===== config.mk =====
export PLATFORM = asap7
export DESIGN_NAME = pht_sat_ctr_table_flat
export DESIGN_NICKNAME = d
export VERILOG_FILES = /design/src/rtl/pht_sat_ctr_table_if.sv /design/src/rtl/pht_sat_ctr_table.sv /design/src/flat_wrapper.sv
export SDC_FILE = /design/constraint.sdc
export NUM_CORES = 1
export LEC_CHECK = 0
export ABC_AREA = 1
export BUFFER_PORTS_ARGS = -buffer_cell BUFx2_ASAP7_75t_R
export CAP_MARGIN = 20
export CORE_ASPECT_RATIO = 1.75
export CORE_MARGIN = 0.5
export CORE_UTILIZATION = 50
export CORNER = TC
export DETAILED_ROUTE_END_ITERATION = 8
export GPL_ROUTABILITY_DRIVEN = 1
export GPL_TIMING_DRIVEN = 0
export PLACE_DENSITY = 0.69
export SYNTH_ARGS = -nofsm -noshare
export SYNTH_HDL_FRONTEND = slang
export SYNTH_SLANG_ARGS = --single-unit

===== constraint.sdc =====
# times in ps, capacitances in fF
create_clock -name clk -period 810 [get_ports clk]
set_input_delay 0 -clock clk [delete_from_list [all_inputs] [get_ports clk]]
set_output_delay 0 -clock clk [all_outputs]
set_load 0.5 [all_outputs]

===== src/rtl/pht_sat_ctr_table_if.sv =====
// rtl/pht_sat_ctr_table_if.sv - predict/update port bundle for the pattern history table
interface pht_sat_ctr_table_if #(
    parameter int CTR_WIDTH = 2,
    parameter int IDX_WIDTH = 6,
    parameter int PC_WIDTH  = 32
);
    logic                 pred_req;
    logic [PC_WIDTH-1:0]  pred_pc;
    logic                 pred_vld;
    logic                 pred_taken;
    logic [CTR_WIDTH-1:0] pred_ctr;
    logic [IDX_WIDTH-1:0] pred_idx;
    logic                 upd_vld;
    logic [IDX_WIDTH-1:0] upd_idx;
    logic                 upd_taken;
    logic                 ready;

    modport master (
        output pred_req, pred_pc, upd_vld, upd_idx, upd_taken,
        input  pred_vld, pred_taken, pred_ctr, pred_idx, ready
    );

    modport slave (
        input  pred_req, pred_pc, upd_vld, upd_idx, upd_taken,
        output pred_vld, pred_taken, pred_ctr, pred_idx, ready
    );
endinterface


===== src/rtl/pht_sat_ctr_table.sv =====
// rtl/pht_sat_ctr_table.sv - pattern history table of saturating counters with bimodal/gshare indexing
module pht_sat_ctr_table #(
    parameter int CTR_WIDTH = 2,
    parameter int IDX_WIDTH = 6,
    parameter int HIST_LEN  = 6,
    parameter int MODE      = 1,
    parameter int PC_WIDTH  = 32
) (
    input  logic clk,
    input  logic reset,
    pht_sat_ctr_table_if.slave bus
);
    localparam int DEPTH = 1 << IDX_WIDTH;
    localparam logic [CTR_WIDTH-1:0] INIT_VAL = CTR_WIDTH'((1 << (CTR_WIDTH - 1)) - 1);

    typedef enum logic {ST_INIT, ST_RUN} state_t;

    state_t               state;
    logic [IDX_WIDTH-1:0] ptr;
    logic [HIST_LEN-1:0]  ghr;
    logic [HIST_LEN-1:0]  ghr_next;
    logic [CTR_WIDTH-1:0] table_q [DEPTH];

    logic [IDX_WIDTH-1:0] hist_idx;
    logic [IDX_WIDTH-1:0] idx;
    logic [CTR_WIDTH-1:0] upd_cur;
    logic [CTR_WIDTH-1:0] upd_next;
    logic [CTR_WIDTH-1:0] rd_val;
    logic                 wr_en;
    logic [IDX_WIDTH-1:0] wr_idx;
    logic [CTR_WIDTH-1:0] wr_val;

    logic                 ready_q;
    logic                 vld_q;
    logic                 taken_q;
    logic [CTR_WIDTH-1:0] ctr_q;
    logic [IDX_WIDTH-1:0] idx_q;

    // Only the index field of the PC feeds the table; the rest is deliberately ignored.
    logic unused_pc;
    assign unused_pc = ^{bus.pred_pc[PC_WIDTH-1:IDX_WIDTH+2], bus.pred_pc[1:0]};

    // History is folded into the index only in gshare mode; it still shifts in bimodal mode.
    assign hist_idx = (MODE != 0) ? IDX_WIDTH'(ghr) : '0;
    assign idx      = bus.pred_pc[IDX_WIDTH+1:2] ^ hist_idx;

    // A one-bit history simply holds the most recent outcome.
    generate
        if (HIST_LEN == 1) begin : g_hist_one
            assign ghr_next = bus.upd_taken;
        end else begin : g_hist_shift
            assign ghr_next = {ghr[HIST_LEN-2:0], bus.upd_taken};
        end
    endgenerate

    // Saturating next value of the entry being trained, and the bypassed read value.
    always_comb begin
        upd_cur  = table_q[bus.upd_idx];
        upd_next = upd_cur;
        if (bus.upd_taken) begin
            if (!(&upd_cur)) upd_next = upd_cur + CTR_WIDTH'(1);
        end else begin
            if (|upd_cur) upd_next = upd_cur - CTR_WIDTH'(1);
        end
        rd_val = (bus.upd_vld && (bus.upd_idx == idx)) ? upd_next : table_q[idx];
    end

    // Single write port: init sweep owns it during INIT, branch resolution during RUN.
    always_comb begin
        wr_en  = 1'b0;
        wr_idx = ptr;
        wr_val = INIT_VAL;
        if (state == ST_INIT) begin
            wr_en = 1'b1;
        end else if (bus.upd_vld) begin
            wr_en  = 1'b1;
            wr_idx = bus.upd_idx;
            wr_val = upd_next;
        end
    end

    // Counter storage; contents are meaningless until the sweep has covered every entry.
    always_ff @(posedge clk) begin
        if (wr_en) table_q[wr_idx] <= wr_val;
    end

    // Control FSM, history register and registered prediction outputs.
    always_ff @(posedge clk or negedge reset) begin
        if (!reset) begin
            state   <= ST_INIT;
            ptr     <= '0;
            ghr     <= '0;
            ready_q <= 1'b0;
            vld_q   <= 1'b0;
            taken_q <= 1'b0;
            ctr_q   <= '0;
            idx_q   <= '0;
        end else begin
            case (state)
                ST_INIT: begin
                    vld_q <= 1'b0;
                    ptr   <= ptr + 1'b1;
                    if (&ptr) begin
                        state   <= ST_RUN;
                        ready_q <= 1'b1;
                    end
                end
                ST_RUN: begin
                    vld_q <= bus.pred_req;
                    if (bus.pred_req) begin
                        idx_q   <= idx;
                        ctr_q   <= rd_val;
                        taken_q <= rd_val[CTR_WIDTH-1];
                    end
                    if (bus.upd_vld) ghr <= ghr_next;
                end
                default: state <= ST_INIT;
            endcase
        end
    end

    assign bus.ready      = ready_q;
    assign bus.pred_vld   = vld_q;
    assign bus.pred_taken = taken_q;
    assign bus.pred_ctr   = ctr_q;
    assign bus.pred_idx   = idx_q;
endmodule


===== src/flat_wrapper.sv =====
// flat-port wrapper written by rule: the top's interface ports become plain ports
module pht_sat_ctr_table_flat 
#(
    parameter int CTR_WIDTH = 2,
    parameter int IDX_WIDTH = 6,
    parameter int HIST_LEN  = 6,
    parameter int MODE      = 1,
    parameter int PC_WIDTH  = 32
)
  (clk, reset, bus_pred_req, bus_pred_pc, bus_upd_vld, bus_upd_idx, bus_upd_taken, bus_pred_vld, bus_pred_taken, bus_pred_ctr, bus_pred_idx, bus_ready);
  pht_sat_ctr_table_if #(.CTR_WIDTH(CTR_WIDTH), .IDX_WIDTH(IDX_WIDTH), .PC_WIDTH(PC_WIDTH)) bus_i ();
  input  logic clk;
  input  logic reset;
  input wire logic [$bits(bus_i.pred_req)-1:0] bus_pred_req;
  input wire logic [$bits(bus_i.pred_pc)-1:0] bus_pred_pc;
  input wire logic [$bits(bus_i.upd_vld)-1:0] bus_upd_vld;
  input wire logic [$bits(bus_i.upd_idx)-1:0] bus_upd_idx;
  input wire logic [$bits(bus_i.upd_taken)-1:0] bus_upd_taken;
  output wire logic [$bits(bus_i.pred_vld)-1:0] bus_pred_vld;
  output wire logic [$bits(bus_i.pred_taken)-1:0] bus_pred_taken;
  output wire logic [$bits(bus_i.pred_ctr)-1:0] bus_pred_ctr;
  output wire logic [$bits(bus_i.pred_idx)-1:0] bus_pred_idx;
  output wire logic [$bits(bus_i.ready)-1:0] bus_ready;
  assign bus_i.pred_req = bus_pred_req;
  assign bus_i.pred_pc = bus_pred_pc;
  assign bus_i.upd_vld = bus_upd_vld;
  assign bus_i.upd_idx = bus_upd_idx;
  assign bus_i.upd_taken = bus_upd_taken;
  assign bus_pred_vld = bus_i.pred_vld;
  assign bus_pred_taken = bus_i.pred_taken;
  assign bus_pred_ctr = bus_i.pred_ctr;
  assign bus_pred_idx = bus_i.pred_idx;
  assign bus_ready = bus_i.ready;
  pht_sat_ctr_table #(.CTR_WIDTH(CTR_WIDTH), .IDX_WIDTH(IDX_WIDTH), .HIST_LEN(HIST_LEN), .MODE(MODE), .PC_WIDTH(PC_WIDTH)) u_core (.clk(clk), .reset(reset), .bus(bus_i));
endmodule

==> results by group, run 1 <==
Status
  • Outcome: complete, no violations

Place
  • Cell area after placement: around 160 um2
  • DP Worst Slack: about 380 ps
  • Post-DP HPWL: ~3.2 mm
  • Port buffer count: 24
  • RePlAce Congestion: just over 0.6

Clocking
  • Worst-skew pair later-pin latency: ~82 ps
  • Clk pin slew, worst setup/hold paths: approximately 13 ps
  • Post-CTS setup buffer count: 0
  • H-tree Lvls: 4
  • Clk buf depth: 2
  • Root Driver: BUFx8
  • TritonCTS Buffers: 17
  • Sinks on the clock net: about 150
  • TritonCTS clock tree: built

Timing
  • Final period utilization: 0.5384
  • Post-route minimum period: ~440 ps
  • Slew @ Worst Pin: between 100 and 150 ps
  • Max Freq: between 2000 and 2500 MHz
  • Hold Fails Final Rpt: 0
  • Slew HR: 0.5379
  • Unrepaired setup endpoints after global routing: no
  • Fin Setup TNS: 0 ps
  • Final WS setup: 373.9 ps
  • Slew Limit Fails: 0
  • Layout Skew: ~7.8 ps
  • WHS: slightly above 7 ps
  • # setup viols final: 0

Critical path
  • R2R depth: 10
  • Crit Path Max Fanout: 10
  • Crit path launch type: flop
  • R2R Setup Slk: between 300 and 400 ps
  • FF-to-FF End: u_core.table_q[38][0]
  • CP Data Required Time: 873 ps
  • Reg2Reg Launch Point: u_core.state
  • Crit Path Class: flop to flop
  • CP arrival: around 500 ps
  • Setup crit end kind: flop

Detailed routing
  • Routed vias/inst: roughly 7.6
  • Pre-Repair DR Iteration Count: 4
  • Post-DRT Antenna Nets: 0
  • Total wire length: ~4.5 mm
  • DRT iter0 DRCs: ~200
  • Vias: 12140
  • # DRC: 0
  • Drt wl/cell: between 2 and 3 um

Floorplanning
  • Core ar.: between 300 and 400 um2
  • Die height: roughly 24 um
  • Starting Density: 0.5043
  • Num rows: 86
  • DIE WIDTH: 14.33 um
  • IO Count: 54
  • Die area: approximately 350 um2

Final layout
  • Final core utilization: 0.5590
  • Commonest non-fill, non-tap cells in the layout: NOR2x1 (236), AOI21x1 (233), INVx1 (177)
  • N_diodes: 0
  • Share of cells above drive strength 1: 0.1982
  • Leading cell type in the layout, fill and taps excluded: NOR2x1
  • Design area: 172.4 um2
  • Area growth from synthesis to layout: 10.85%
  • Final #Nets: about 1500

Global route
  • Total congestion overflow: 0
  • Global-route wire length before repair: 6.418 mm
  • Tot GR Track Use: 0.1584
  • Number of global-route vias before repair: around 11000
  • Largest net degree at the start of global routing: 24

Power
  • P per Cell Area: 3400 nW/um2
  • Worst VDD drop: around 0.0017 V
  • P_leak: 0.1507 uW

Synthesis
  • Synthesized area: about 160 um2
  • Yosys reg bits: ~150
  • Unique masters post-synth: 28
  • Seq/Total Area, Yosys: 0.2960
  • Synthesized area per cell: 0.1164 um2
  • Top_reg_cell synth: DFFHQNx1
  • Post-Synthesis Cells: between 1000 and 1500
  • Ys async rst share: 0.1523
  • Synth Warn #: 1

Worst hold path
  • Hold Path Cell Cnt: 5
  • Min-delay src: bus_pred_pc[7]
  • Hold Path Sink: u_core.bus.pred_idx[5]
  • Worst hold path class: input port to flop

Job
  • Max-Cap Viols: 0
## how the worst max path moves through the flow
stage,from,endpoint,cells after the start
CTS,u_core.state,u_core.table_q[38][0],10
global placement,u_core.state,u_core.table_q[38][1],10
floorplan,u_core.state,u_core.table_q[49][0],10
finish,u_core.state,u_core.table_q[38][0],10
detailed placement,u_core.state,u_core.table_q[38][1],10
global route,u_core.state,u_core.table_q[2][1],10
## area by class of cell
cell class                      count  area (um2)
Multi-Input combinational cell    933       94.73
Fill cell                        1761       136.0
Tap cell                          172       5.016
Sequential cell                   151       46.04
Inverter                          180       7.946
Clock inverter                      3      0.2479
Buffer                             71       6.794
Clock buffer                       28       7.450
Timing Repair Buffer               44       3.208
Tie cell                           23       1.006
## routing by layer
| layer | wire length [um] | GRT usage |
|---|---|---|
| M5 | 185 | 0.05236 |
| M6 | 4 | 0 |
| M2 | 1336 | 0.2996 |
| M3 | 2503 | 0.3699 |
| M7 | 32 | 0.009368 |
| M4 | 438 | 0.03276 |
## power breakdown
part	internal (uW)	total, uW	switching, uW
Clock	194	295	101
Combinational	26.1	76.5	50.3
Sequential	214	214	0.169
## cell usage after synthesis, drive strengths merged (16+ instances only)
master	number	area share
OAI21	101	0.076
AOI21	233	0.17
INV	180	0.051
BUF	71	0.044
DFFHQN	128	0.24
OA21	44	0.029
NAND2	92	0.052
NOR2	237	0.13
AND2	70	0.039
AND3	16	0.0090
AO21	107	0.060
DFFASRHQN	23	0.056
## worst max-delay path, stage by stage, from the launching register on
cell and delay (ps):
DFFASRHQNx1 74, INVx1 36, AND2x2 42, INVx1 16, BUFx3 33, OA21x2 36
INVx1 18, AND3x1 78, AND2x2 50, NOR2x1 16, AOI21x1 14
## repair_timing
item                                   CTS  global route
gates resized for setup                  0             0
hold buffers                            20             0
endpoints found under the hold margin   37             0
## state kept, by name, summed over array words and instances, names as in the netlist
name	cells
u_core.state	1
u_core.table_q	128
u_core.bus.pred_ctr	2
u_core.ghr	6
u_core.bus.pred_vld	1
u_core.ptr	6
u_core.bus.pred_idx	6
u_core.bus.ready	1
## kinds of logic after synthesis
| logic type | synth area share |
|---|---|
| AOI/OAI and AO/OA | 0.3493 |
| and+or+nand+nor | 0.2411 |
| buffers and inverters | 0.09476 |
| DFF | 0.2960 |
| xor gates and xnor gates | 0.01856 |
| other | 0.0002812 |
## through the flow
stage                     cells  power, uW
after floorplan            1358      279.2
after global placement     1554      293.4
after detailed placement   1554      293.7
after CTS                  1605      585.2
after global routing       1605      594.8
final                      1605      586.4
No activity file was read; power rests on OpenSTA's default activity.
==> run 2, diff against run 1 <==
clock period = 422 ps   (was 810 ps; I/O delays follow)
==> run 2 against run 1 <==
Effect of this change:
- non-clock buffer count down 1
- critical endpoint is now u_core.bus.pred_ctr[0]
- routed wire length down 0.11%
- flip-flop and latch count unchanged
- via count down 1.3%
- highest routed layer unchanged
- die area unchanged
- largest cell class unchanged
- utilization about the same
- global-route usage about the same
- cell count about the same
- first-iteration DRC count up 17%
- register-to-register slack worse by 370 ps
- hold slack worse by 2.3 ps
==> results by group, run 2 (synthesis results as in run 1) <==
Power
  • P_leak: 0.1508 uW (about the same)
  • Sw power: 290.6 uW (+92%)
  • Worst VDD drop: 0.003346 V (+92%)
  • Sequential power share: 0.366 (about the same)
  • Comb pwr share: 0.131 (about the same)
  • Net Sw Frac: 0.2584 (-0.0004171)
  • Final Power: 1125 uW (+92%)
  • Clk pwr share: 0.503 (about the same)
  • Int Power: 834.0 uW (+92%)
  • P per Cell Area: 6522 nW/um2 (+92%)

Final layout
  • Non-filler cells, final: 1604 (-0.062%)
  • Multi-input gate area: 94.81 um2 (about the same)
  • Final core utilization: 0.5591 (about the same)
  • Leading cell type in the layout, fill and taps excluded: NOR2x1
  • Share of cells above drive strength 1: 0.2018 (+0.003630)
  • N_diodes: 0 (unchanged)
  • Area growth from synthesis to layout: 10.86% (about the same)
  • Commonest non-fill, non-tap cells in the layout: NOR2x1 (236), AOI21x1 (233), INVx1 (177)
  • Fill cell count: 1759 (-0.11%)
  • Sequential cell area: 46.04 um2 (unchanged)
  • Final #Nets: 1463 (-0.068%)
  • Max reg flops: 128 (unchanged)
  • Largest Register: u_core.table_q

Place
  • Post-DP HPWL: 3.235 mm (unchanged)
  • RePlAce Congestion: 0.6187 (unchanged)
  • Port buffer count: 24 (unchanged)
  • Cells after DPL: 1554 (unchanged)
  • DP Worst Slack: -6.357 ps (-388.0 ps)

Critical path
  • Setup crit end kind: flop
  • Crit path top cell by count: OAI21x1
  • Crit path launch type: flop
  • R2R depth: 10 (unchanged)
  • Reg2Reg Launch Point: u_core.ghr[2]
  • CP Data Required Time: 485 ps (-388 ps)
  • Cells along the critical path: XNOR2x2 > INVx1 > BUFx2 > OA21x2 > NAND2x1 > NAND2x1 > AOI21x1 > OAI21x1 > OAI21x1 > OAI21x1
  • CP max-delay cell: INVx1
  • CP arrival: 477 ps (-22 ps)
  • FF-to-FF End: u_core.bus.pred_ctr[0]
  • Max incr delay on CP: 71 ps (-8 ps)
  • Crit Path Class: flop to flop
  • R2R Setup Slk: 8 ps (-366 ps)
  • Crit Path Max Fanout: 10 (unchanged)

Detailed routing
  • DRT iter0 DRCs: 240 (+17%)
  • Total wire length: 4.496 mm (-0.11%)
  • Post-DRT Antenna Nets: 0 (unchanged)
  • Drt wl/cell: 2.803 um (about the same)
  • Pre-Repair DR Iteration Count: 4 (unchanged)
  • Routed vias/inst: 7.466 (-1.3%)
  • # DRC: 0 (unchanged)
  • Vias: 11980 (-1.3%)

Global route
  • Tot GR Track Use: 0.1584 (about the same)
  • Largest net degree at the start of global routing: 24 (unchanged)
  • Global-route wire length before repair: 6.421 mm (about the same)
  • Number of global-route vias before repair: 10680 (-0.18%)
  • Total congestion overflow: 0 (unchanged)

Clocking
  • Root Driver: BUFx8
  • TritonCTS Buffers: 17 (unchanged)
  • Post-CTS setup buffer count: 0 (unchanged)
  • Sinks on the clock net: 151 (unchanged)
  • Worst-skew pair later-pin latency: 81 ps (about the same)
  • TritonCTS clock tree: built
  • H-tree Lvls: 4 (unchanged)
  • Clk buf depth: 2 (unchanged)
  • Clk pin slew, worst setup/hold paths: 13 ps (about the same)

Timing
  • Post-route minimum period: 414.2 ps (-21.86 ps)
  • # setup viols final: 0 (unchanged)
  • Slew Limit Fails: 0 (unchanged)
  • Max Freq: 2414 MHz (+5.3%)
  • Layout Skew: 7.327 ps (-0.4980 ps)
  • Final period utilization: 0.9816 (+0.4432)
  • Slew @ Worst Pin: 149.4 ps (+1.476 ps)
  • Final WS setup: 7.761 ps (-366.1 ps)
  • Hold Fails Final Rpt: 0 (unchanged)
  • Slew HR: 0.5333 (-0.004612)

Floorplanning
  • DIE WIDTH: 14.33 um (unchanged)
  • IO Count: 54 (unchanged)
  • Core ar.: 308.5 um2 (unchanged)
  • Die area: 348.8 um2 (unchanged)
  • Num rows: 86 (unchanged)
  • Starting Density: 0.5043 (unchanged)
  • Die height: 24.33 um (unchanged)

Worst hold path
  • Hold Path Cell Cnt: 7 (+2)
  • Min-delay src: bus_upd_idx[5]
  • Hold Path Sink: u_core.bus.pred_ctr[0]
  • Worst hold path class: input port to flop

Job
  • Max-Cap Viols: 0 (unchanged)

Status
  • Outcome: complete, no violations
-- run 2: changes by cell type in the layout (fill, tap and decap cells not counted) --
cell    previous run  this run
BUFx2             83        82
AND3x1            16        10
AND3x2             0         6
-- run 2: worst max-delay path, delay by kind of cell (launching register included) --
family	cells	cell delay (ps)
AOI/OAI and AO/OA	5	100
buffers and inverters	2	133
DFF	1	67
and+or+nand+nor	2	25
xor gates and xnor gates	1	63
-- run 2: power groups by stage --
stage               clock network (uW)  logic, uW  registers [uW]
finish                             566        147             412
global route                       580        150             411
CTS                                567        144             412
detailed placement                   0        141             422
global placement                     0        141             422
floorplan                            0        113             422
-- run 2: layout make-up --
class,instances,share of cell area
well taps,172,0.02908
flip-flops and latches,151,0.2670
multi-input cells,933,0.5498
clock buffers,28,0.04320
clock inverters,3,0.001437
repair buffers,43,0.01818
plain buffers,71,0.03940
tie cells,23,0.005834
inverters,180,0.04608
-- run 2: repair_timing --
action                     in CTS  in global routing
hold endpoints to repair       37                  0
hold buffers                   19                  0
resized for setup               3                  3
setup endpoints to repair      31                 23
-- run 2: how the worst max path moves through the flow --
stage,start,endpoint,cells past startpoint
final,u_core.ghr[2],u_core.bus.pred_ctr[0],10
after global routing,u_core.state,u_core.table_q[49][0],10
after detailed placement,u_core.state,u_core.table_q[38][1],10
after floorplan,u_core.state,u_core.table_q[49][0],10
after global placement,u_core.state,u_core.table_q[38][1],10
after CTS,u_core.state,u_core.table_q[39][0],10
-- run 2: per-layer routing --
metal	wire length [um]	vias to the layer above	global-route usage
M7	11	-	0.003230
M6	4	3	0
M1	-	4438	-
M2	1352	6601	0.2999
M5	195	6	0.05526
M4	425	155	0.03287
M3	2506	772	0.3709
-- run 2: through the flow --
stage / hold WS (ps) / instance area (um2) / setup TNS [ps]
after floorplan: -21.16 / 156.5 / 0
after global placement: 17.79 / 163.3 / -3.310
after detailed placement: 17.70 / 163.3 / -110.3
after CTS: 2.074 / 172.4 / 0
after global routing: 6.388 / 172.5 / -0.2563
final: 4.713 / 172.5 / 0
==> run 3, diff against run 2 <==
PLACE_DENSITY = 0.77   (was 0.69)
==> run 3 against run 2 <==
Effect of this change:
- hold slack gained 1.5 ps
- flip-flop and latch count is the same
- via count rose by 0.50%
- largest cell class unchanged
==> results by group, run 3 (synthesis results as in run 1) <==
Timing
  • Post-route minimum period: 415.3 ps (+1.108 ps)
  • Unrepaired setup endpoints after global routing: no
  • Final period utilization: 0.9842 (+0.002625)
  • Max Freq: 2408 MHz (-0.27%)
  • Slew HR: 0.5232 (-0.01002)
  • Final WS setup: 6.653 ps (-1.108 ps)
  • Layout Skew: 8.889 ps (+1.562 ps)
  • Slew Limit Fails: 0 (unchanged)
  • # setup viols final: 0 (unchanged)
  • Hold Fails Final Rpt: 0 (unchanged)
  • Fin Setup TNS: 0 ps (unchanged)
  • Slew @ Worst Pin: 152.6 ps (+3.206 ps)

Worst hold path
  • Min-delay src: bus_upd_idx[5]
  • Worst hold path class: input port to flop
  • Hold Path Sink: u_core.bus.pred_ctr[1]
  • Hold Path Cell Cnt: 7 (unchanged)

Final layout
  • Area growth from synthesis to layout: 10.58%
  • Final core utilization: 0.5577 (-0.001418)
  • Share of cells above drive strength 1: 0.2038 (+0.001953)
  • Fill cell count: 1633 (-7.2%)
  • Largest Register: u_core.table_q
  • Leading cell type in the layout, fill and taps excluded: NOR2x1
  • N_diodes: 0 (unchanged)
  • Max reg flops: 128 (unchanged)
  • Final #Nets: 1463 (unchanged)
  • Commonest non-fill, non-tap cells in the layout: NOR2x1 (236), AOI21x1 (233), INVx1 (177)

Place
  • RePlAce Congestion: 0.6398 (+3.4%)
  • Port buffer count: 24 (unchanged)
  • Post-DP HPWL: 3.174 mm (-1.9%)
  • DP Worst Slack: -3.638 ps (+2.719 ps)

Global route
  • Global-route wire length before repair: 6.333 mm (-1.4%)
  • Total congestion overflow: 0 (unchanged)
  • Number of global-route vias before repair: 11070 (+3.7%)
  • Tot GR Track Use: 0.1543 (-0.004143)
  • Largest net degree at the start of global routing: 24 (unchanged)

Detailed routing
  • Post-DRT Antenna Nets: 0 (unchanged)
  • Drt wl/cell: 2.704 um (-3.5%)
  • Pre-Repair DR Iteration Count: 4 (unchanged)
  • Routed vias/inst: 7.498 (+0.44%)
  • Total wire length: 4.340 mm (-3.5%)
  • # DRC: 0 (unchanged)
  • Vias: 12040 (+0.50%)
  • DRT iter0 DRCs: 174 (-28%)

Clocking
  • TritonCTS clock tree: built
  • TritonCTS Buffers: 17 (unchanged)
  • Worst-skew pair later-pin latency: 83 ps (about the same)
  • Clk buf depth: 2 (unchanged)
  • Root Driver: BUFx8
  • Sinks on the clock net: 151 (unchanged)
  • Clk pin slew, worst setup/hold paths: 13 ps (about the same)
  • H-tree Lvls: 4 (unchanged)

Critical path
  • R2R depth: 10 (unchanged)
  • CP Data Required Time: 480 ps (-5 ps)
  • Crit path launch type: flop
  • FF-to-FF End: u_core.bus.pred_ctr[0]
  • Reg2Reg Launch Point: u_core.ghr[2]
  • R2R Setup Slk: 7 ps (about the same)
  • Setup crit end kind: flop
  • CP arrival: 473 ps (-4 ps)
  • Crit Path Max Fanout: 10 (unchanged)
  • Crit Path Class: flop to flop

Floorplanning
  • Core ar.: 308.5 um2 (unchanged)
  • Num rows: 86 (unchanged)
  • Die height: 24.33 um (unchanged)
  • Die area: 348.8 um2 (unchanged)
  • Starting Density: 0.5043 (unchanged)
  • IO Count: 54 (unchanged)
  • DIE WIDTH: 14.33 um (unchanged)

Status
  • Outcome: complete, no violations

Power
  • P per Cell Area: 6330 nW/um2 (-2.9%)
  • Worst VDD drop: 0.003452 V (+3.2%)
  • Sequential power share: 0.378 (+0.012)
  • Net Sw Frac: 0.2728 (+0.01445)
  • Sw power: 297.1 uW (+2.2%)
  • Int Power: 791.7 uW (-5.1%)
  • Clk pwr share: 0.488 (-0.015)
  • P_leak: 0.1500 uW (-0.52%)
  • Comb pwr share: 0.134 (+0.003)

Job
  • Max-Cap Viols: 0 (unchanged)
==> run 3: what timing repair did <==
| item | 4_1_cts | 5_1_grt |
|---|---|---|
| endpoints found under the hold margin | 37 | 0 |
| setup buffers | 0 | 0 |
| endpoints found under the setup margin | 10 | 53 |
| hold buffers | 19 | 0 |
| gates resized for setup | 1 | 7 |
==> run 3: worst max-delay path, stage by stage (launching register included) <==
cell	delay (ps)
DFFASRHQNx1	68
XNOR2x2	64
INVx1	68
BUFx2	60
OA21x2	32
NAND2x1	10
NAND2x1	15
AOI21x1	18
OAI21x1	19
OAI21x1	13
OAI21x1	15
==> run 3: routing by layer <==
layer | wire (um) | GRT usage | up-vias
M7 | 0 | 0 | -
M5 | 254 | 0.06466 | 2
M6 | 1 | 0 | 0
M4 | 492 | 0.03646 | 186
M3 | 2419 | 0.3644 | 924
M2 | 1173 | 0.2762 | 6484
M1 | - | - | 4439
==> run 3: how the worst max path moves through the flow <==
stage               slack (ps)  cells after the start                     end          start
finish                       7                     10  u_core.bus.pred_ctr[0]  u_core.ghr[2]
global route               0.7                     10   u_core.table_q[29][1]   u_core.state
CTS                        0.7                     10    u_core.table_q[2][1]   u_core.state
detailed placement          -4                     10   u_core.table_q[38][1]   u_core.state
global placement            -1                     10   u_core.table_q[38][1]   u_core.state
floorplan                   61                     10   u_core.table_q[49][0]   u_core.state
==> run 3: cell type report <==
| type | count | area [um2] | share of cell area |
|---|---|---|---|
| Buffer | 71 | 6.794 | 0.03950 |
| Clock buffer | 24 | 6.488 | 0.03772 |
| Clock inverter | 8 | 0.7436 | 0.004323 |
| Inverter | 180 | 7.946 | 0.04619 |
| Multi-Input combinational cell | 933 | 94.84 | 0.5514 |
| Sequential cell | 151 | 46.04 | 0.2677 |
| Tap cell | 172 | 5.016 | 0.02916 |
| Tie cell | 23 | 1.006 | 0.005848 |
| Timing Repair Buffer | 43 | 3.135 | 0.01822 |
==> run 3: per-stage QoR <==
stage	instances	total power (uW)	cell area, um2	hold WS (ps)
after detailed placement	1554	562.2	163.3	17.97
after CTS	1605	1088	171.9	2.684
after global routing	1605	1107	172.0	6.591
after floorplan	1358	535.8	156.5	-21.16
after global placement	1554	561.5	163.3	17.85
final	1605	1089	172.0	6.195
==> run 3: power by group through the flow <==
stage	registers (uW)	logic, uW	clock network [uW]
2_1_floorplan	422	113	0
3_3_place_gp	422	139	0
3_5_place_dp	422	140	0
4_1_cts	412	143	534
5_1_grt	411	149	547
6_report	411	146	532
